<file path="src/rtl/line_cmd_sequencer_if.sv">
`default_nettype none
// ----------------------------------------------------------------------------
// line_cmd_sequencer_if : valid/ready line-draw command bus (endpoints + colour)
// Rev 1.0
// ----------------------------------------------------------------------------
interface line_cmd_sequencer_if #(
    parameter int CW = 3
);
    logic          cmd_valid;
    logic          cmd_ready;
    logic [10:0]   cmd_x0;
    logic [10:0]   cmd_y0;
    logic [10:0]   cmd_x1;
    logic [10:0]   cmd_y1;
    logic [CW-1:0] cmd_color;

    modport master (
        output cmd_valid, cmd_x0, cmd_y0, cmd_x1, cmd_y1, cmd_color,
        input  cmd_ready
    );

    modport slave (
        input  cmd_valid, cmd_x0, cmd_y0, cmd_x1, cmd_y1, cmd_color,
        output cmd_ready
    );
endinterface
`default_nettype wire

</file>
<file path="src/rtl/line_cmd_sequencer.sv">
`default_nettype none
// ----------------------------------------------------------------------------
// line_cmd_sequencer : buffers line commands and sequences line_drawer,
//                      emitting one framebuffer write per drawn pixel.
// Rev 1.0
// ----------------------------------------------------------------------------
module line_cmd_sequencer #(
    parameter int DEPTH = 4,
    parameter int CW    = 3
) (
    input  wire logic          clk,
    input  wire logic          reset,
    line_cmd_sequencer_if.slave cmd,
    output logic               ld_reset,
    output logic [10:0]        ld_x0,
    output logic [10:0]        ld_y0,
    output logic [10:0]        ld_x1,
    output logic [10:0]        ld_y1,
    input  wire logic [10:0]   ld_x,
    input  wire logic [10:0]   ld_y,
    output logic [10:0]        pixel_x,
    output logic [10:0]        pixel_y,
    output logic [CW-1:0]      pixel_color,
    output logic               pixel_we,
    output logic               line_done,
    output logic               busy
);
    localparam int              c_AW        = $clog2(DEPTH);
    localparam int              c_EW        = 44 + CW;
    localparam logic [c_AW:0]   c_DEPTH_CNT = DEPTH[c_AW:0];

    typedef enum logic [1:0] {
        S_IDLE = 2'd0,
        S_LOAD = 2'd1,
        S_DRAW = 2'd2
    } state_t;

    state_t           r_state;
    state_t           w_state_nxt;

    logic [c_EW-1:0]  r_mem [DEPTH];
    logic [c_AW-1:0]  r_wr_ptr;
    logic [c_AW-1:0]  r_rd_ptr;
    logic [c_AW:0]    r_count;

    logic             w_full;
    logic             w_push;
    logic             w_pop;

    logic [10:0]      r_wx0, r_wy0, r_wx1, r_wy1;
    logic [CW-1:0]    r_wcol;
    logic [10:0]      r_cnt;

    logic [10:0]      w_hx0, w_hy0, w_hx1, w_hy1;
    logic [CW-1:0]    w_hcol;
    logic [10:0]      w_dx, w_dy, w_cnt_init;

    assign w_full        = (r_count == c_DEPTH_CNT);
    assign cmd.cmd_ready = !w_full;
    assign w_push        = cmd.cmd_valid && !w_full;

    assign {w_hx0, w_hy0, w_hx1, w_hy1, w_hcol} = r_mem[r_rd_ptr];

    // Completion is by pixel count, so the drawer's traversal direction is irrelevant.
    assign w_dx       = (w_hx1 >= w_hx0) ? (w_hx1 - w_hx0) : (w_hx0 - w_hx1);
    assign w_dy       = (w_hy1 >= w_hy0) ? (w_hy1 - w_hy0) : (w_hy0 - w_hy1);
    assign w_cnt_init = (w_dx >= w_dy) ? w_dx : w_dy;

    always_ff @(posedge clk) begin
        if (w_push) begin
            r_mem[r_wr_ptr] <= {cmd.cmd_x0, cmd.cmd_y0, cmd.cmd_x1, cmd.cmd_y1, cmd.cmd_color};
        end
    end

    always_ff @(posedge clk or negedge reset) begin
        if (!reset) begin
            r_wr_ptr <= '0;
            r_rd_ptr <= '0;
            r_count  <= '0;
        end else begin
            if (w_push) begin
                r_wr_ptr <= r_wr_ptr + 1'b1;
            end
            if (w_pop) begin
                r_rd_ptr <= r_rd_ptr + 1'b1;
            end
            case ({w_push, w_pop})
                2'b10:   r_count <= r_count + 1'b1;
                2'b01:   r_count <= r_count - 1'b1;
                default: r_count <= r_count;
            endcase
        end
    end

    always_ff @(posedge clk or negedge reset) begin
        if (!reset) begin
            r_state <= S_IDLE;
        end else begin
            r_state <= w_state_nxt;
        end
    end

    always_comb begin
        w_state_nxt = r_state;
        w_pop       = 1'b0;
        ld_reset    = 1'b1;
        pixel_we    = 1'b0;
        line_done   = 1'b0;
        case (r_state)
            S_IDLE: begin
                if (r_count != '0) begin
                    w_pop       = 1'b1;
                    w_state_nxt = S_LOAD;
                end
            end
            S_LOAD: begin
                w_state_nxt = S_DRAW;
            end
            S_DRAW: begin
                ld_reset = 1'b0;
                pixel_we = 1'b1;
                if (r_cnt == '0) begin
                    line_done   = 1'b1;
                    w_state_nxt = S_IDLE;
                end
            end
            default: begin
                w_state_nxt = S_IDLE;
            end
        endcase
    end

    always_ff @(posedge clk or negedge reset) begin
        if (!reset) begin
            r_wx0  <= '0;
            r_wy0  <= '0;
            r_wx1  <= '0;
            r_wy1  <= '0;
            r_wcol <= '0;
            r_cnt  <= '0;
        end else if (w_pop) begin
            r_wx0  <= w_hx0;
            r_wy0  <= w_hy0;
            r_wx1  <= w_hx1;
            r_wy1  <= w_hy1;
            r_wcol <= w_hcol;
            r_cnt  <= w_cnt_init;
        end else if (r_state == S_DRAW && r_cnt != '0) begin
            r_cnt <= r_cnt - 1'b1;
        end
    end

    assign ld_x0       = r_wx0;
    assign ld_y0       = r_wy0;
    assign ld_x1       = r_wx1;
    assign ld_y1       = r_wy1;
    assign pixel_color = r_wcol;
    assign pixel_x     = ld_x;
    assign pixel_y     = ld_y;
    assign busy        = (r_state != S_IDLE) || (r_count != '0);

endmodule
`default_nettype wire

</file>
<file path="src/flat_wrapper.sv">
// flat-port wrapper written by rule: the top's interface ports become plain ports
module line_cmd_sequencer_flat 
#(
    parameter int DEPTH = 4,
    parameter int CW    = 3
)
  (clk, reset, ld_reset, ld_x0, ld_y0, ld_x1, ld_y1, ld_x, ld_y, pixel_x, pixel_y, pixel_color, pixel_we, line_done, busy, cmd_cmd_valid, cmd_cmd_x0, cmd_cmd_y0, cmd_cmd_x1, cmd_cmd_y1, cmd_cmd_color, cmd_cmd_ready);
  line_cmd_sequencer_if #(.CW(CW)) cmd_i ();
  input  wire logic clk;
  input  wire logic reset;
  output logic ld_reset;
  output logic [10:0] ld_x0;
  output logic [10:0] ld_y0;
  output logic [10:0] ld_x1;
  output logic [10:0] ld_y1;
  input  wire logic [10:0] ld_x;
  input  wire logic [10:0] ld_y;
  output logic [10:0] pixel_x;
  output logic [10:0] pixel_y;
  output logic [CW-1:0] pixel_color;
  output logic pixel_we;
  output logic line_done;
  output logic busy;
  input wire logic [$bits(cmd_i.cmd_valid)-1:0] cmd_cmd_valid;
  input wire logic [$bits(cmd_i.cmd_x0)-1:0] cmd_cmd_x0;
  input wire logic [$bits(cmd_i.cmd_y0)-1:0] cmd_cmd_y0;
  input wire logic [$bits(cmd_i.cmd_x1)-1:0] cmd_cmd_x1;
  input wire logic [$bits(cmd_i.cmd_y1)-1:0] cmd_cmd_y1;
  input wire logic [$bits(cmd_i.cmd_color)-1:0] cmd_cmd_color;
  output wire logic [$bits(cmd_i.cmd_ready)-1:0] cmd_cmd_ready;
  assign cmd_i.cmd_valid = cmd_cmd_valid;
  assign cmd_i.cmd_x0 = cmd_cmd_x0;
  assign cmd_i.cmd_y0 = cmd_cmd_y0;
  assign cmd_i.cmd_x1 = cmd_cmd_x1;
  assign cmd_i.cmd_y1 = cmd_cmd_y1;
  assign cmd_i.cmd_color = cmd_cmd_color;
  assign cmd_cmd_ready = cmd_i.cmd_ready;
  line_cmd_sequencer #(.DEPTH(DEPTH), .CW(CW)) u_core (.clk(clk), .reset(reset), .cmd(cmd_i), .ld_reset(ld_reset), .ld_x0(ld_x0), .ld_y0(ld_y0), .ld_x1(ld_x1), .ld_y1(ld_y1), .ld_x(ld_x), .ld_y(ld_y), .pixel_x(pixel_x), .pixel_y(pixel_y), .pixel_color(pixel_color), .pixel_we(pixel_we), .line_done(line_done), .busy(busy));
endmodule
</file>
<file path="config.mk">
export PLATFORM = asap7
export DESIGN_NAME = line_cmd_sequencer_flat
export DESIGN_NICKNAME = d
export VERILOG_FILES = /design/src/rtl/line_cmd_sequencer_if.sv /design/src/rtl/line_cmd_sequencer.sv /design/src/flat_wrapper.sv
export SDC_FILE = /design/constraint.sdc
export NUM_CORES = 1
export LEC_CHECK = 0
export BUFFER_PORTS_ARGS = -buffer_cell BUFx2_ASAP7_75t_R
export CAP_MARGIN = 20
export CORE_MARGIN = 1.2
export CORE_UTILIZATION = 45
export CORNER = BC
export CTS_CLUSTER_DIAMETER = 10
export DETAILED_ROUTE_END_ITERATION = 10
export GPL_ROUTABILITY_DRIVEN = 0
export PLACE_DENSITY = 0.65
export SLEW_MARGIN = 25
export SYNTH_ARGS = -nofsm -noshare
export SYNTH_HDL_FRONTEND = slang
export SYNTH_SLANG_ARGS = --single-unit
</file>
<file path="constraint.sdc">
# times in ps, capacitances in fF
create_clock -name clk -period 780 [get_ports clk]
set_input_delay 0 -clock clk [delete_from_list [all_inputs] [get_ports clk]]
set_output_delay 0 -clock clk [all_outputs]
set_load 1 [all_outputs]
</file>
<file path="asap7_excerpts/config.mk">
# Excerpt of asap7/config.mk
# The design's config.mk overrides what is set with ?=.
export DONT_USE_CELLS          = *x1p*_ASAP7* *xp*_ASAP7*
export DONT_USE_CELLS          += SDF* ICG*
export IO_PLACER_H             ?= M4
export IO_PLACER_V             ?= M5
export PLACE_DENSITY ?= 0.60
export MIN_ROUTING_LAYER       ?= M2
export MIN_CLK_ROUTING_LAYER   ?= M4
export MAX_ROUTING_LAYER       ?= M7
</file>
<file path="asap7_excerpts/tech.lef">
# Excerpt of asap7/lef/asap7_tech_1x_201209.lef
LAYER M2
  TYPE ROUTING ;
  DIRECTION HORIZONTAL ;
  WIDTH 0.018 ;
  PITCH 0.045 0.036 ;
END M2
LAYER M3
  TYPE ROUTING ;
  DIRECTION VERTICAL ;
  PITCH 0.036 ;
  WIDTH 0.018 ;
END M3
LAYER M4
  TYPE ROUTING ;
  DIRECTION HORIZONTAL ;
  PITCH 0.048 ;
  WIDTH 0.024 ;
END M4
LAYER M5
  TYPE ROUTING ;
  DIRECTION VERTICAL ;
  PITCH 0.048 ;
  WIDTH 0.024 ;
END M5
LAYER M6
  TYPE ROUTING ;
  DIRECTION HORIZONTAL ;
  PITCH 0.064 ;
  WIDTH 0.032 ;
END M6
LAYER M7
  TYPE ROUTING ;
  DIRECTION VERTICAL ;
  PITCH 0.064 ;
  WIDTH 0.032 ;
  TYPE ROUTING ;
  DIRECTION VERTICAL ;
END M7
# Excerpt of asap7/lef/asap7sc7p5t_28_R_1x_220121a.lef
SITE asap7sc7p5t
  CLASS CORE ;
  SIZE 0.054 BY 0.270 ;
END asap7sc7p5t
</file>
<file path="asap7_excerpts/setRC.tcl">
# Excerpt of asap7/setRC.tcl
# Resistance in kohm and capacitance in fF, per um of wire. Final timing uses extracted values instead.
set_layer_rc -layer M2 -resistance 4.62311E-02 -capacitance 1.84542E-01
set_layer_rc -layer M3 -resistance 3.63251E-02 -capacitance 1.53955E-01
set_layer_rc -layer M4 -resistance 2.03083E-02 -capacitance 1.89434E-01
set_layer_rc -layer M5 -resistance 1.93005E-02 -capacitance 1.71593E-01
set_layer_rc -layer M6 -resistance 1.18619E-02 -capacitance 1.76146E-01
set_layer_rc -layer M7 -resistance 1.25311E-02 -capacitance 1.47030E-01
set_wire_rc -signal -resistance 3.23151E-02 -capacitance 1.73323E-01
set_wire_rc -clock -resistance 5.13971E-02 -capacitance 1.44549E-01
</file>
<file path="asap7_excerpts/cells.lib">
/* Excerpt of the cell library that the flow read, with its values unchanged. Cells: for some kinds
   of gate, the type with the most total area after synthesis of run 1. Some cells of the worst
   setup path after synthesis of run 1 are included. Some of that path's arcs have their delay
   table, with only the index points near the path's slews and loads. All files have the units and
   conditions of the first. Everything else is left out. */
/* asap7/lib/NLDM/asap7sc7p5t_AO_RVT_FF_nldm_211120.lib.gz */
library (asap7sc7p5t_AO_RVT_FF_nldm_211120) {
  delay_model : table_lookup;
  capacitive_load_unit (1,ff);
  leakage_power_unit : "1pW";
  time_unit : "1ps";
  voltage_unit : "1V";
  nom_temperature : 0;
  nom_voltage : 0.77;
  operating_conditions (PVT_0P77V_0C) {
    process : 1;
    temperature : 0;
    voltage : 0.77;
  }
  lu_table_template (delay_template_7x7_x1) {
    variable_1 : input_net_transition;
    variable_2 : total_output_net_capacitance;
  }
  cell (AO21x1_ASAP7_75t_R) {
    area : 0.08748;
    leakage_power () {
      value : 82.0151;
    }
    pin (Y) {
      direction : output;
      function : "(A1 * A2) + (B)";
    }
    pin (A1) {
      direction : input;
      capacitance : 0.620008;
    }
    pin (A2) {
      direction : input;
      capacitance : 0.634173;
    }
    pin (B) {
      direction : input;
      capacitance : 0.634463;
    }
  }
  cell (AO21x2_ASAP7_75t_R) {
    area : 0.10206;
    pin (Y) {
      direction : output;
      function : "(A1 * A2) + (B)";
      timing () {
        related_pin : "A2";
        timing_sense : positive_unate;
        timing_type : combinational;
        cell_fall (delay_template_7x7_x1) {
          index_1 ("10, 20");
          index_2 ("2.88, 5.76");
          values ( \
            "20.5338, 24.6547", \
            "23.5467, 27.6445" \
          );
        }
      }
    }
    pin (A1) {
      direction : input;
      capacitance : 0.619635;
    }
    pin (A2) {
      direction : input;
      capacitance : 0.635558;
    }
    pin (B) {
      direction : input;
      capacitance : 0.635811;
    }
  }
}
/* asap7/lib/NLDM/asap7sc7p5t_INVBUF_RVT_FF_nldm_220122.lib.gz */
library (asap7sc7p5t_INVBUF_RVT_FF_nldm_211120) {
  lu_table_template (delay_template_7x7_x1) {
    variable_1 : input_net_transition;
    variable_2 : total_output_net_capacitance;
  }
  cell (BUFx3_ASAP7_75t_R) {
    area : 0.08748;
    pin (Y) {
      direction : output;
      function : "A";
      timing () {
        related_pin : "A";
        timing_sense : positive_unate;
        timing_type : combinational;
        cell_fall (delay_template_7x7_x1) {
          index_1 ("5, 10, 20");
          index_2 ("2.88, 5.76");
          values ( \
            "13.7857, 16.5021", \
            "15.4008, 18.1104", \
            "18.4813, 21.196" \
          );
        }
      }
    }
    pin (A) {
      direction : input;
      capacitance : 0.693513;
    }
  }
}
/* asap7/lib/NLDM/asap7sc7p5t_OA_RVT_FF_nldm_211120.lib.gz */
library (asap7sc7p5t_OA_RVT_FF_nldm_211120) {
  cell (OA211x2_ASAP7_75t_R) {
    area : 0.11664;
    leakage_power () {
      value : 109.87;
    }
    pin (Y) {
      direction : output;
      function : "(A1 * B * C) + (A2 * B * C)";
    }
    pin (A1) {
      direction : input;
      capacitance : 0.541166;
    }
    pin (A2) {
      direction : input;
      capacitance : 0.570419;
    }
    pin (B) {
      direction : input;
      capacitance : 0.437017;
    }
    pin (C) {
      direction : input;
      capacitance : 0.447261;
    }
  }
}
/* asap7/lib/NLDM/asap7sc7p5t_SIMPLE_RVT_FF_nldm_211120.lib.gz */
library (asap7sc7p5t_SIMPLE_RVT_FF_nldm_250407) {
  lu_table_template (delay_template_7x7) {
    variable_1 : input_net_transition;
    variable_2 : total_output_net_capacitance;
  }
  cell (NAND2x1_ASAP7_75t_R) {
    area : 0.08748;
    pin (Y) {
      direction : output;
      function : "(!A) + (!B)";
      timing () {
        related_pin : "A";
        timing_sense : negative_unate;
        timing_type : combinational;
        cell_rise (delay_template_7x7) {
          index_1 ("10, 20, 40");
          index_2 ("1.44, 2.88");
          values ( \
            "11.4082, 15.3268", \
            "14.6909, 18.764", \
            "19.5726, 24.8797" \
          );
        }
      }
    }
    pin (A) {
      direction : input;
      capacitance : 1.07898;
    }
    pin (B) {
      direction : input;
      capacitance : 1.08055;
    }
  }
  cell (NOR2x1_ASAP7_75t_R) {
    area : 0.08748;
    cell_leakage_power : 45.8729;
    leakage_power () {
      value : 45.8729;
    }
    pin (Y) {
      direction : output;
      function : "(!A * !B)";
      timing () {
        related_pin : "A";
        timing_sense : negative_unate;
        timing_type : combinational;
        cell_rise (delay_template_7x7) {
          index_1 ("10, 20, 40");
          index_2 ("1.44, 2.88, 5.76");
          values ( \
            "10.0696, 13.8263, 21.2394", \
            "12.0373, 16.2116, 23.694", \
            "14.7139, 19.708, 28.227" \
          );
        }
      }
    }
    pin (A) {
      direction : input;
      capacitance : 1.08944;
    }
    pin (B) {
      direction : input;
      capacitance : 1.10419;
    }
  }
  cell (OR5x1_ASAP7_75t_R) {
    area : 0.11664;
    pin (Y) {
      direction : output;
      function : "(A) + (B) + (C) + (D) + (E)";
      timing () {
        related_pin : "B";
        timing_sense : positive_unate;
        timing_type : combinational;
        cell_fall (delay_template_7x7) {
          index_1 ("10, 20");
          index_2 ("0.72, 1.44");
          values ( \
            "28.5754, 31.7457", \
            "30.6456, 33.8186" \
          );
        }
      }
    }
    pin (A) {
      direction : input;
      capacitance : 0.56734;
    }
    pin (B) {
      direction : input;
      capacitance : 0.522478;
    }
    pin (C) {
      direction : input;
      capacitance : 0.520474;
    }
    pin (D) {
      direction : input;
      capacitance : 0.52088;
    }
    pin (E) {
      direction : input;
      capacitance : 0.561649;
    }
  }
}
/* asap7/lib/NLDM/asap7sc7p5t_SEQ_RVT_FF_nldm_220123.lib */
library (asap7sc7p5t_SEQ_RVT_FF_nldm_220123) {
  cell (DFFHQNx1_ASAP7_75t_R) {
    area : 0.2916;
    leakage_power () {
      value : 150.698;
    }
    pin (QN) {
      direction : output;
      function : "IQN";
    }
    pin (CLK) {
      direction : input;
      capacitance : 0.52201;
    }
    pin (D) {
      direction : input;
      capacitance : 0.62135;
    }
    ff (IQN,IQNN) {
      clocked_on : "CLK";
      next_state : "!D";
    }
  }
}
</file>
Use of the excerpt's cells after synthesis of run 1
{ "synth_cells_by_type": {"columns": ["cell_type", "count", "area_um2"], "rows": [
  ["DFFHQNx1", 188, 54.821],
  ["NOR2x1", 227, 19.858],
  ["AO21x1", 222, 19.421],
  ["OA211x2", 82, 9.564],
  ["NAND2x1", 102, 8.923],
  ["BUFx3", 13, 1.137],
  ["OR5x1", 2, 0.233],
  ["AO21x2", 1, 0.102],
  ["types not in the excerpt (34)", 762, 95.543],
  ["total", 1599, 209.602]
]} }

Cell delays on the worst setup path before layout of run 1
Ideal clock, no wire load.
{ "synth_launch": {"path_kind": "register to register", "launch_clk_at_ps": 0.0} }
{ "synth_path_arcs": {"columns": ["cell_type", "pins", "edge_in_out", "in_slew_ps", "fanout", "load_fF", "arc_delay_ps"], "rows": [
  ["DFFASRHQNx1", "CLK->QN", "rise->fall", 0.0, 5, 5.14, 52.8],
  ["BUFx6f", "A->Y", "fall->fall", 37.5, 10, 9.64, 23.9],
  ["BUFx4f", "A->Y", "fall->fall", 12.6, 10, 7.64, 18.7],
  ["BUFx3", "A->Y", "fall->fall", 12.9, 10, 5.41, 18.7],
  ["OA211x2", "A1->Y", "fall->fall", 12.3, 3, 2.28, 25.5],
  ["NOR2x1", "A->Y", "fall->rise", 13.4, 3, 3.49, 16.2],
  ["XNOR2x2", "B->Y", "rise->fall", 24.4, 4, 3.28, 31.4],
  ["NAND2x1", "A->Y", "fall->rise", 13.2, 2, 1.66, 13.1],
  ["BUFx4f", "A->Y", "rise->rise", 16.2, 10, 10.10, 20.9],
  ["NOR2x1", "B->Y", "rise->fall", 18.3, 2, 1.63, 11.6],
  ["AO21x2", "A2->Y", "fall->fall", 19.6, 7, 4.27, 25.4],
  ["AO21x1", "A2->Y", "fall->fall", 15.1, 1, 1.08, 17.3],
  ["XOR2x2", "B->Y", "fall->fall", 9.0, 5, 4.64, 24.9],
  ["AO32x1", "A3->Y", "fall->fall", 16.3, 2, 1.90, 28.3],
  ["OR5x1", "B->Y", "fall->fall", 14.3, 1, 0.57, 28.8],
  ["OA211x2", "A2->Y", "fall->fall", 10.5, 2, 1.84, 24.5],
  ["OA21x2", "A1->Y", "fall->fall", 12.3, 4, 3.12, 21.4],
  ["BUFx6f", "A->Y", "fall->fall", 12.3, 10, 9.12, 17.3],
  ["AO21x1", "A2->Y", "fall->fall", 11.2, 1, 1.23, 16.8],
  ["OAI22x1", "B2->Y", "fall->rise", 9.8, 1, 0.62, 10.3]
]} }
{ "synth_capture": {"arrival_time_ps": 447.6, "required_time_ps": 764.6, "slack_ps": 317.0} }

==> results of run 1 <==
## metrics by stage
step           worst slack [ps]  hold slack [ps]  instance area, µm²  utilization
2_1_floorplan               317            -16.9                 212            -
3_5_place_dp                202           0.0207                 216        0.472
3_3_place_gp                207           0.0207                 216        0.472
6_report                    185           -0.408                 245        0.534
4_1_cts                     195           0.0207                 245        0.534
5_1_grt                     172           0.0241                 245        0.534
## synthesized netlist by cell type, drive strengths merged
| cell | instances |
|---|---|
| AND4 | 4 |
| AO221 | 3 |
| OAI22 | 3 |
| DFFHQN | 188 |
| NAND3 | 2 |
| NOR3 | 3 |
| AND3 | 24 |
| AND5 | 2 |
| AO31 | 5 |
| OA221 | 1 |
| DFFASRHQN | 67 |
| NAND2 | 102 |
| OR4 | 8 |
| AO211 | 34 |
| BUF | 116 |
| MAJ | 28 |
| AOI21 | 20 |
| TIEHI | 1 |
| AND2 | 60 |
| OR3 | 60 |
| OA22 | 2 |
| XNOR2 | 22 |
| OR5 | 2 |
| NOR2 | 227 |
| OAI21 | 20 |
| XOR2 | 16 |
| AO32 | 1 |
| AO22 | 6 |
| OA33 | 1 |
| AOI22 | 1 |
| OR2 | 35 |
| OA21 | 68 |
| AO21 | 223 |
| OA211 | 82 |
| AOI211 | 25 |
| OA31 | 3 |
| INV | 134 |
## worst min-delay path, stage by stage
cell   delay, ps
BUFx2         10
BUFx2         11
BUFx2         11
BUFx2         14
BUFx3         45
## kinds of logic (layout without fill, tap and decap cells)
group,Yosys count,in the layout,share of synthesized area
buffers and inverters,250,565,0.0726
DFF,255,255,0.383
and+or+nand+nor,529,529,0.224
AOI/OAI and AO/OA,498,498,0.274
other,1,67,0.000209
xor gates and xnor gates,38,38,0.0291
adders and majority gates,28,28,0.0175
## area by class of cell
type | instances | area share
multi-input combinational | 1093 | 0.466
sequential | 255 | 0.327
timing repair buffer | 402 | 0.120
inverter | 134 | 0.0242
clock buffer | 22 | 0.0227
tap | 158 | 0.0188
tie | 67 | 0.0120
clock inverter | 7 | 0.00821
## routing by layer
metal | routed length, µm | part of all wire | global-route usage
M2 | 1970 | 0.44 | 0.236
M3 | 2080 | 0.46 | 0.179
M4 | 365 | 0.081 | 0.0165
M5 | 112 | 0.025 | 0.0171
M6 | 1 | 0.00022 | 0.000633
M7 | 0 | 0 | 0
## worst max-delay path by stage
stage | to | slack, ps | depth (start not counted) | from
4_1_cts | u_core.r_cnt[6]$_DFFE_PN0P_ | 195 | 15 | u_core.r_rd_ptr[0]$_DFFE_PN0P_
3_5_place_dp | u_core.r_cnt[6]$_DFFE_PN0P_ | 202 | 15 | u_core.r_rd_ptr[0]$_DFFE_PN0P_
3_3_place_gp | u_core.r_cnt[6]$_DFFE_PN0P_ | 207 | 15 | u_core.r_rd_ptr[0]$_DFFE_PN0P_
5_1_grt | u_core.r_cnt[6]$_DFFE_PN0P_ | 172 | 15 | u_core.r_rd_ptr[0]$_DFFE_PN0P_
2_1_floorplan | u_core.r_cnt[6]$_DFFE_PN0P_ | 317 | 19 | u_core.r_rd_ptr[1]$_DFFE_PN0P_
6_report | u_core.r_cnt[6]$_DFFE_PN0P_ | 185 | 15 | u_core.r_rd_ptr[0]$_DFFE_PN0P_
## sequential cells by signal, summed over array words and instances (netlist names), 3 cells and up
register	count
u_core.r_mem	188
u_core.ld_x0	11
u_core.ld_x1	11
u_core.ld_y0	11
u_core.ld_y1	11
u_core.r_cnt	11
u_core.pixel_color	3
u_core.r_count	3
## repair_timing
action                                  CTS  global route
hold endpoints to repair                215             0
hold buffers                            291             0
endpoints found under the setup margin    0             0
==> qor.txt, run 1 <==
Cell area after synthesis -> 210 µm²
Post-route ant nets -> 0
Critical Path Source Type -> flip-flop
Share of cells above drive strength 1 -> 0.402
Largest net degree at the start of global routing -> 128
Final Hold Viols -> 5
Remaining Overflow, GRT -> 0
CTS resizes -> 0
Root Buffer -> BUFx8
Yosys reg bits -> 255
Worst hold slack -> -0.408 ps
Worst r2r dst -> u_core.r_cnt[6]$_DFFE_PN0P_
R2R depth -> 15
Clock Path Buffers -> 3
Sequential Area -> 80.2 µm²
Port Buffers -> 101
Worst slew pin tran -> 271 ps
CP Cell Sequence -> INVx3 > OA211x2 > OA211x2 > OR4x1 > AO31x2 > AO21x1 > AO21x1 > AOI22x1 > NOR2x1 > AO32x1 > OR5x1 > OA211x2 > OA21x2 > AO21x1 > OAI22x1
Count of different cell masters after synthesis -> 42
RSZ-0062 raised after global routing -> no
Reg clk slew, reported paths -> 14 ps
Worst-path fanout max -> 53
R2R Setup Slk -> 185 ps
Biggest cell delay along the critical path -> 84 ps
Top Ports -> 146
FP Rows -> 79
Final wirelength -> 4530 µm
Die span in x -> 24.0 µm
Status -> finished with violations
DR pass1 iterations -> 4
Die height -> 24.0 µm
Worst path bufs/invs -> 1
Drt via density -> 7.09
Most frequent cells in the layout -> 395 x BUFx2, 227 x NOR2x1, 222 x AO21x1, 188 x DFFHQNx1, 131 x INVx1
Placeable Area -> 458 µm²
Worst min path class -> input pin to async pin
Fmax -> 1680 MHz
Post-synthesis sequential area ratio -> 0.383
Clock skew -> 7.92 ps
Largest area contributor in the synthesized netlist -> DFFHQNx1
Synth top area share -> 0.262
CP arrival -> 644 ps
Final-stage net count -> 2,042
Number of global-route vias before repair -> 13,800
Max cap viols -> 0
Clock sinks -> 255
Cells after Synth -> 1,599
Synthesized area per cell -> 0.131 µm²
Via count -> 15,100
Multi-input gate area -> 114 µm²
Drt drc -> 0
Worst skew pair latency -> 70 ps
Setup TNS -> 0 ps
CTS tree -> built
Drt wl/cell -> 2.12 µm
1st-iter DRT viols -> 265
N_diodes -> 0
Initial Utilization -> 0.457
Crit path kind -> flip-flop to flip-flop
Layout area overhead -> 16.9%
Worst reg2reg startpoint -> u_core.r_rd_ptr[0]$_DFFE_PN0P_
H-tree levels -> 1
Commonest non-fill, non-tap cell in the layout -> BUFx2
Non-filler instance count after layout -> 2,138
Largest delay share family, worst path -> compound AO/OA/AOI/OAI gates
Final min period -> 595 ps
DIE AREA -> 575 µm²
WP data required -> 829 ps
Relative slew slack -> 0.154
GRT Overall Usage -> 0.0922
Final cycle utilization of the critical path -> 0.763
HPWL Detailed -> 3070 µm
First-pass GRT wire length -> 7080 µm
Slew Viols, Final -> 0
Yosys warns -> 1
Synth area leaders -> DFFHQNx1 26%, DFFASRHQNx1 12%, NOR2x1 9.5%, AO21x1 9.3%, OA211x2 4.6%
Failing checks -> negative hold slack
Fillers -> 2,435
Slowest CP cell -> DFFASRHQNx1
Crit. End Element -> flip-flop
Dpl cells -> 1,818
Post-CTS Setup Bufs -> 0
CTS buffer count -> 17
Final setup fails -> 0
Power of run 1 is left out: the tool's default activity adds up to more than one toggle a clock period on the data nets, which glitch-free logic cannot reach.
==> run 2: changes to the inputs <==
Settings changed: ABC_AREA from default to 1, PLACE_DENSITY 0.65 to 0.67.
Clock period 780 ps to 535 ps, I/O delays scaled along.
==> qor.txt, run 2 <==
Main synth FF type -> DFFHQNx1 (unchanged)
Clock sinks -> 255 (unchanged)
List of most frequent post-synthesis cells -> 445 x NOR2x1, 228 x NAND2x1, 188 x DFFHQNx1, 175 x AO21x1, 160 x OAI21x1 (was 227 x NOR2x1, 222 x AO21x1, 188 x DFFHQNx1, 132 x INVx1, 102 x NAND2x1)
Placeable Area -> 522 µm² (was 458 µm²)
Share of cells above drive strength 1 -> 0.297 (was 0.402)
Clock Path Buffers -> 3 (unchanged)
Most used cell, CP -> NAND2x1
Final cycle utilization of the critical path -> 0.970 (was 0.763)
Count of different cell masters after synthesis -> 37 (was 42)
Post-route ant nets -> 0 (unchanged)
N_diodes -> 0 (unchanged)
Die height -> 25.5 µm (was 24.0 µm)
Final min period -> 519 ps (was 595 ps)
M2 wire length -> 2160 µm (was 1970 µm)
Drt via density -> 6.85 (was 7.09)
Final wirelength -> 5020 µm (was 4530 µm)
1st-iter DRT viols -> 247 (was 265)
Top reg by flops -> u_core.r_mem (unchanged)
Status -> finished with violations (unchanged)
H-tree levels -> 1 (unchanged)
Port Buffers -> 101 (unchanged)
Commonest non-fill, non-tap cell in the layout -> NOR2x1 (was BUFx2)
WP data required -> 583 ps (was 829 ps)
Clock skew -> 9.62 ps (was 7.92 ps)
CTS resizes -> 0 (unchanged)
Layout area overhead -> 16.3% (was 16.9%)
Final setup fails -> 0 (unchanged)
Remaining Overflow, GRT -> 0 (unchanged)
Final Hold Viols -> 11 (was 5)
Failing checks -> negative hold slack (unchanged)
Synth area leaders -> DFFHQNx1 23%, NOR2x1 16%, DFFASRHQNx1 11%, NAND2x1 8.3%, OAI21x1 7.8% (was DFFHQNx1 26%, DFFASRHQNx1 12%, NOR2x1 9.5%, AO21x1 9.3%, OA211x2 4.6%)
CTS buffer count -> 18 (was 17)
Crit. End Element -> flip-flop (unchanged)
Top Ports -> 146 (unchanged)
Largest area contributor in the synthesized netlist -> DFFHQNx1 (unchanged)
Yosys warns -> 1 (unchanged)
Cell area after synthesis -> 239 µm² (was 210 µm²)
Fmax -> 1930 MHz (was 1680 MHz)
Critical Path Source Type -> flip-flop (unchanged)
Number of global-route vias before repair -> 15,700 (was 13,800)
Crit path kind -> flip-flop to flip-flop (unchanged)
Most frequent cells in the layout -> 443 x NOR2x1, 394 x BUFx2, 228 x NAND2x1, 188 x DFFHQNx1, 175 x AO21x1 (was 395 x BUFx2, 227 x NOR2x1, 222 x AO21x1, 188 x DFFHQNx1, 131 x INVx1)
CP Cell Sequence -> BUFx24 > OAI21x1 > NOR2x1 > NOR2x1 > NAND2x1 > NAND2x1 > NOR2x2 > NAND2x2 > OAI21x1 > NOR2x2 > NAND2x1 > NAND2x1 > NOR2x2 > AOI21x1 > INVx1 > NOR2x1 > NOR2x1 > OAI21x1 > AOI21x1 > BUFx6f > AOI21x1 > NAND2x1 > AOI21x1 (was INVx3 > OA211x2 > OA211x2 > OR4x1 > AO31x2 > AO21x1 > AO21x1 > AOI22x1 > NOR2x1 > AO32x1 > OR5x1 > OA211x2 > OA21x2 > AO21x1 > OAI22x1)
HPWL Detailed -> 3550 µm (was 3070 µm)
GRT Overall Usage -> 0.0920 (was 0.0922)
Max cap viols -> 0 (unchanged)
Post-synthesis sequential area ratio -> 0.335 (was 0.383)
Count leader, synth -> NOR2x1 (unchanged)
WL M3 -> 2420 µm (was 2080 µm)
DR pass1 iterations -> 4 (unchanged)
Via count -> 17,000 (was 15,100)
RSZ-0062 raised after global routing -> no (unchanged)
Worst-path fanout max -> 47 (was 53)
Synth async-reset ratio -> 0.263 (unchanged)
FP Rows -> 84 (was 79)
Pre-CTS setup slack -> 22.1 ps (was 202 ps)
Die span in x -> 25.5 µm (was 24.0 µm)
Final worst slack -> 16.0 ps (was 185 ps)
Cells after Synth -> 1,896 (was 1,599)
Yosys reg bits -> 255 (unchanged)
Initial Utilization -> 0.459 (was 0.457)
Synthesized area per cell -> 0.126 µm² (was 0.131 µm²)
Number of flip-flops in the largest register -> 188 (unchanged)
CTS tree -> built (unchanged)
Reg clk slew, reported paths -> 16 ps (was 14 ps)
Biggest cell delay along the critical path -> 70 ps (was 84 ps)
First-pass GRT wire length -> 7900 µm (was 7080 µm)
Worst skew pair latency -> 70 ps (about the same)
DIE AREA -> 648 µm² (was 575 µm²)
Final-stage net count -> 2,367 (was 2,042)
Worst hold slack -> -9.25 ps (was -0.408 ps)
Worst slew pin tran -> 197 ps (was 271 ps)
Slew Viols, Final -> 0 (unchanged)
CP arrival -> 567 ps (was 644 ps)
Largest net degree at the start of global routing -> 94 (was 128)
Relative slew slack -> 0.383 (was 0.154)
Drt wl/cell -> 2.03 µm (was 2.12 µm)
Setup TNS -> 0 ps (unchanged)
Slowest CP cell -> DFFASRHQNx1 (unchanged)
Worst min path class -> input pin to async pin (unchanged)
Root Buffer -> BUFx8 (unchanged)
Synth top area share -> 0.229 (was 0.262)
Drt drc -> 0 (unchanged)
M4 wire len -> 331 µm (was 365 µm)
## run 2: cell types whose count changed in the layout (fill, tap and decap cells not counted), moves of 41 or more
cell | previous run | this run
AND2x2 | 60 | 19
NAND2x1 | 102 | 228
AO21x1 | 222 | 175
OAI21x1 | 20 | 160
AOI21x1 | 20 | 101
NOR2x1 | 227 | 443
OA211x2 | 82 | 0
OR3x1 | 60 | 0
## run 2: worst paths after layout
check / cells after the start / end / slack, ps / start
min in group clk: 0 / pixel_x[10] / 0.02 / ld_x[10]
max reg2reg: 23 / u_core.r_cnt[3]$_DFFE_PN0P_ / 16 / u_core.r_rd_ptr[1]$_DFFE_PN0P_
min: 5 / u_core.ld_y0[3]$_DFFE_PN0P_ / -9 / reset
max: 23 / u_core.r_cnt[3]$_DFFE_PN0P_ / 16 / u_core.r_rd_ptr[1]$_DFFE_PN0P_
max in group asynchronous: 5 / u_core.ld_x0[1]$_DFFE_PN0P_ / 480 / reset
min reg2reg: 1 / u_core.r_state[1]$_DFFE_PN0P_ / 40 / u_core.r_state[0]$_DFFE_PN0P_
## run 2: cell families after synthesis
| logic type | after synthesis | share of synthesized area |
|---|---|---|
| simple gates | 779 | 0.304 |
| compound gates | 577 | 0.258 |
| flops | 255 | 0.335 |
| buf+inv | 231 | 0.0667 |
| xor+xnor | 53 | 0.0359 |
| other cells | 1 | 0.000183 |
## run 2: final cells by class
| type | instances | area [µm²] |
|---|---|---|
| fill | 2727 | 244 |
| multi-input combinational | 1409 | 143 |
| sequential | 255 | 80.2 |
| timing repair buffer | 423 | 32.6 |
| clock buffer | 23 | 6.72 |
| inverter | 120 | 5.39 |
| tap | 168 | 4.90 |
| tie | 67 | 2.93 |
| clock inverter | 8 | 2.23 |
| timing repair inverter | 1 | 0.0583 |
## run 2: metal layers
layer	vias to the layer above	share of wire	track usage
M7	-	0	0
M2	9329	0.43	0.230
M1	6844	-	-
M4	124	0.066	0.0152
M3	644	0.48	0.187
M6	0	0.00020	0.000480
M5	10	0.021	0.0140
## run 2: metrics by stage
stage	instance area (µm²)	util	instances
2_1_floorplan	242	-	1962
3_3_place_gp	247	0.473	2141
3_5_place_dp	247	0.473	2141
4_1_cts	277	0.531	2464
5_1_grt	278	0.533	2474
6_report	278	0.533	2474
## run 2: timing repair
action,4_1_cts,5_1_grt
endpoints found under the setup margin,0,10
hold buffers,292,0
setup buffers,0,8
hold endpoints to repair,238,0
## run 2: worst max-delay path: cells and delay by family, from the launching register on
kind / cells / cell delay, ps
AND/OR/NAND/NOR: 13 / 210
AO/OA/AOI/OAI: 7 / 113
flip-flops: 1 / 70
buffers and inverters: 3 / 64
Power of run 2 is left out for the same reason.
==> run 3: changes to the inputs <==
Settings changed: CORE_MARGIN 1.2 to default, HOLD_SLACK_MARGIN from default to 5.0.
==> qor.txt, run 3 (synthesized netlist as in run 2, its figures left out) <==
Drt via density -> 6.90 (was 6.85)
Remaining Overflow, GRT -> 0 (unchanged)
Clock skew -> 8.70 ps (was 9.62 ps)
Worst-path fanout max -> 25 (was 47)
Worst min path class -> input pin to flip-flop (was input pin to async pin)
Worst skew pair latency -> 68 ps (was 70 ps)
Drt drc -> 0 (unchanged)
Non-filler instance count after layout -> 2,492 (was 2,474)
Clock sinks -> 255 (unchanged)
Placeable Area -> 528 µm² (was 522 µm²)
M2 wire length -> 2120 µm (was 2160 µm)
WP data required -> 582 ps (was 583 ps)
FP Rows -> 85 (was 84)
DR pass1 iterations -> 4 (unchanged)
N_diodes -> 0 (unchanged)
Dpl cells -> 2,144 (was 2,141)
Final setup fails -> 0 (unchanged)
WL M3 -> 2460 µm (was 2420 µm)
DIE AREA -> 628 µm² (was 648 µm²)
Critical Path Source Type -> flip-flop (unchanged)
CTS buffer count -> 17 (was 18)
RSZ-0062 raised after global routing -> no (unchanged)
GRT Overall Usage -> 0.0985 (was 0.0920)
Max cap viols -> 0 (unchanged)
Final-stage net count -> 2,384 (was 2,367)
H-tree levels -> 1 (unchanged)
Final Hold Viols -> 0 (was 11)
Number of flip-flops in the largest register -> 188 (unchanged)
Root Buffer -> BUFx8 (unchanged)
Die span in x -> 25.1 µm (was 25.5 µm)
M4 wire len -> 409 µm (was 331 µm)
Die height -> 25.1 µm (was 25.5 µm)
Clock Path Buffers -> 3 (unchanged)
Share of cells above drive strength 1 -> 0.302 (was 0.297)
Setup TNS -> 0 ps (unchanged)
Top reg by flops -> u_core.r_mem (unchanged)
Final min period -> 512 ps (was 519 ps)
Initial Utilization -> 0.453 (was 0.459)
Final wirelength -> 5130 µm (was 5020 µm)
HPWL Detailed -> 3670 µm (was 3550 µm)
Status -> finished clean (was finished with violations)
Number of global-route vias before repair -> 16,100 (was 15,700)
Fmax -> 1950 MHz (was 1930 MHz)
Relative slew slack -> 0.362 (was 0.383)
Largest net degree at the start of global routing -> 94 (unchanged)
Via count -> 17,200 (was 17,000)
CTS tree -> built (unchanged)
Reg clk slew, reported paths -> 19 ps (was 16 ps)
Most frequent cells in the layout -> 443 x NOR2x1, 418 x BUFx2, 228 x NAND2x1, 188 x DFFHQNx1, 175 x AO21x1 (was 443 x NOR2x1, 394 x BUFx2, 228 x NAND2x1, 188 x DFFHQNx1, 175 x AO21x1)
Top Ports -> 146 (unchanged)
Port Buffers -> 101 (unchanged)
Final cycle utilization of the critical path -> 0.958 (was 0.970)
Post-route ant nets -> 0 (unchanged)
First-pass GRT wire length -> 8030 µm (was 7900 µm)
Layout area overhead -> 16.1% (was 16.3%)
Crit path kind -> flip-flop to flip-flop (unchanged)
Crit. End Element -> flip-flop (unchanged)
Commonest non-fill, non-tap cell in the layout -> NOR2x1 (unchanged)
1st-iter DRT viols -> 201 (was 247)
Worst slew pin tran -> 204 ps (was 197 ps)
CTS resizes -> 0 (unchanged)
Slew Viols, Final -> 0 (unchanged)
CP arrival -> 560 ps (was 567 ps)
Drt wl/cell -> 2.06 µm (was 2.03 µm)
run 3: area by class of cell:
| class | count | area, µm² |
|---|---|---|
| clock buffers | 21 | 5.51 |
| repair buffers | 442 | 33.6 |
| fillers | 2756 | 250 |
| clock inverters | 8 | 1.98 |
| inverters | 120 | 5.39 |
| flip-flops and latches | 255 | 80.2 |
| multi-input cells | 1409 | 143 |
| well taps | 170 | 4.96 |
| tie cells | 67 | 2.93 |
run 3: per-layer routing:
metal | part of all wire | GRT usage | up-vias
M5 | 0.028 | 0.0182 | 0
M7 | 0 | 0 | -
M4 | 0.080 | 0.0158 | 136
M6 | 0 | 0 | 0
M3 | 0.48 | 0.201 | 816
M2 | 0.41 | 0.243 | 9367
M1 | - | - | 6877
run 3: timing repair:
action / 4_1_cts / 5_1_grt
setup buffers: 0 / 4
endpoints found under the hold margin: 260 / 0
hold buffers: 315 / 0
endpoints found under the setup margin: 0 / 6
run 3: path summary, 6_finish.rpt:
kind	slack, ps	depth (start not counted)	start	end
max	23	24	u_core.r_rd_ptr[1]$_DFFE_PN0P_	u_core.r_cnt[3]$_DFFE_PN0P_
min	7	7	cmd_cmd_x1[4]	u_core.r_mem[1][18]$_DFFE_PP_
max reg2reg	23	24	u_core.r_rd_ptr[1]$_DFFE_PN0P_	u_core.r_cnt[3]$_DFFE_PN0P_
min reg2reg	40	1	u_core.r_state[0]$_DFFE_PN0P_	u_core.r_state[1]$_DFFE_PN0P_
max in group asynchronous	468	7	reset	u_core.ld_x0[7]$_DFFE_PN0P_
min in group asynchronous	12	7	reset	u_core.ld_y0[5]$_DFFE_PN0P_
run 3: through the flow:
stage | util | worst slack [ps] | hold WS [ps] | area, µm²
floorplan | - | 112 | -16.9 | 242
CTS | 0.525 | 22.3 | 5.00 | 277
finish | 0.526 | 22.5 | 6.53 | 278
global placement | 0.468 | 30.7 | 0.0207 | 247
detailed placement | 0.468 | 27.2 | 0.0207 | 247
global route | 0.526 | 3.33 | 6.29 | 278
run 3: worst max-delay path: stages, from the launching register on:
cell	delay, ps
DFFASRHQNx1	59
INVx5	28
BUFx6f	29
NOR2x1	19
NOR2x1	13
NOR2x1	18
NAND2x1	18
NAND2x1	31
NOR2x2	22
NAND2x1	19
NOR3x2	25
NOR2x2	24
NAND2x1	11
NAND2x1	25
NOR2x2	18
AOI21x1	17
INVx1	9
NOR2x1	9
NOR2x1	10
OAI21x1	8
AOI21x1	11
BUFx6f	19
AOI21x1	11
NAND2x1	10
AOI21x1	9
Power of run 3 is left out for the same reason.
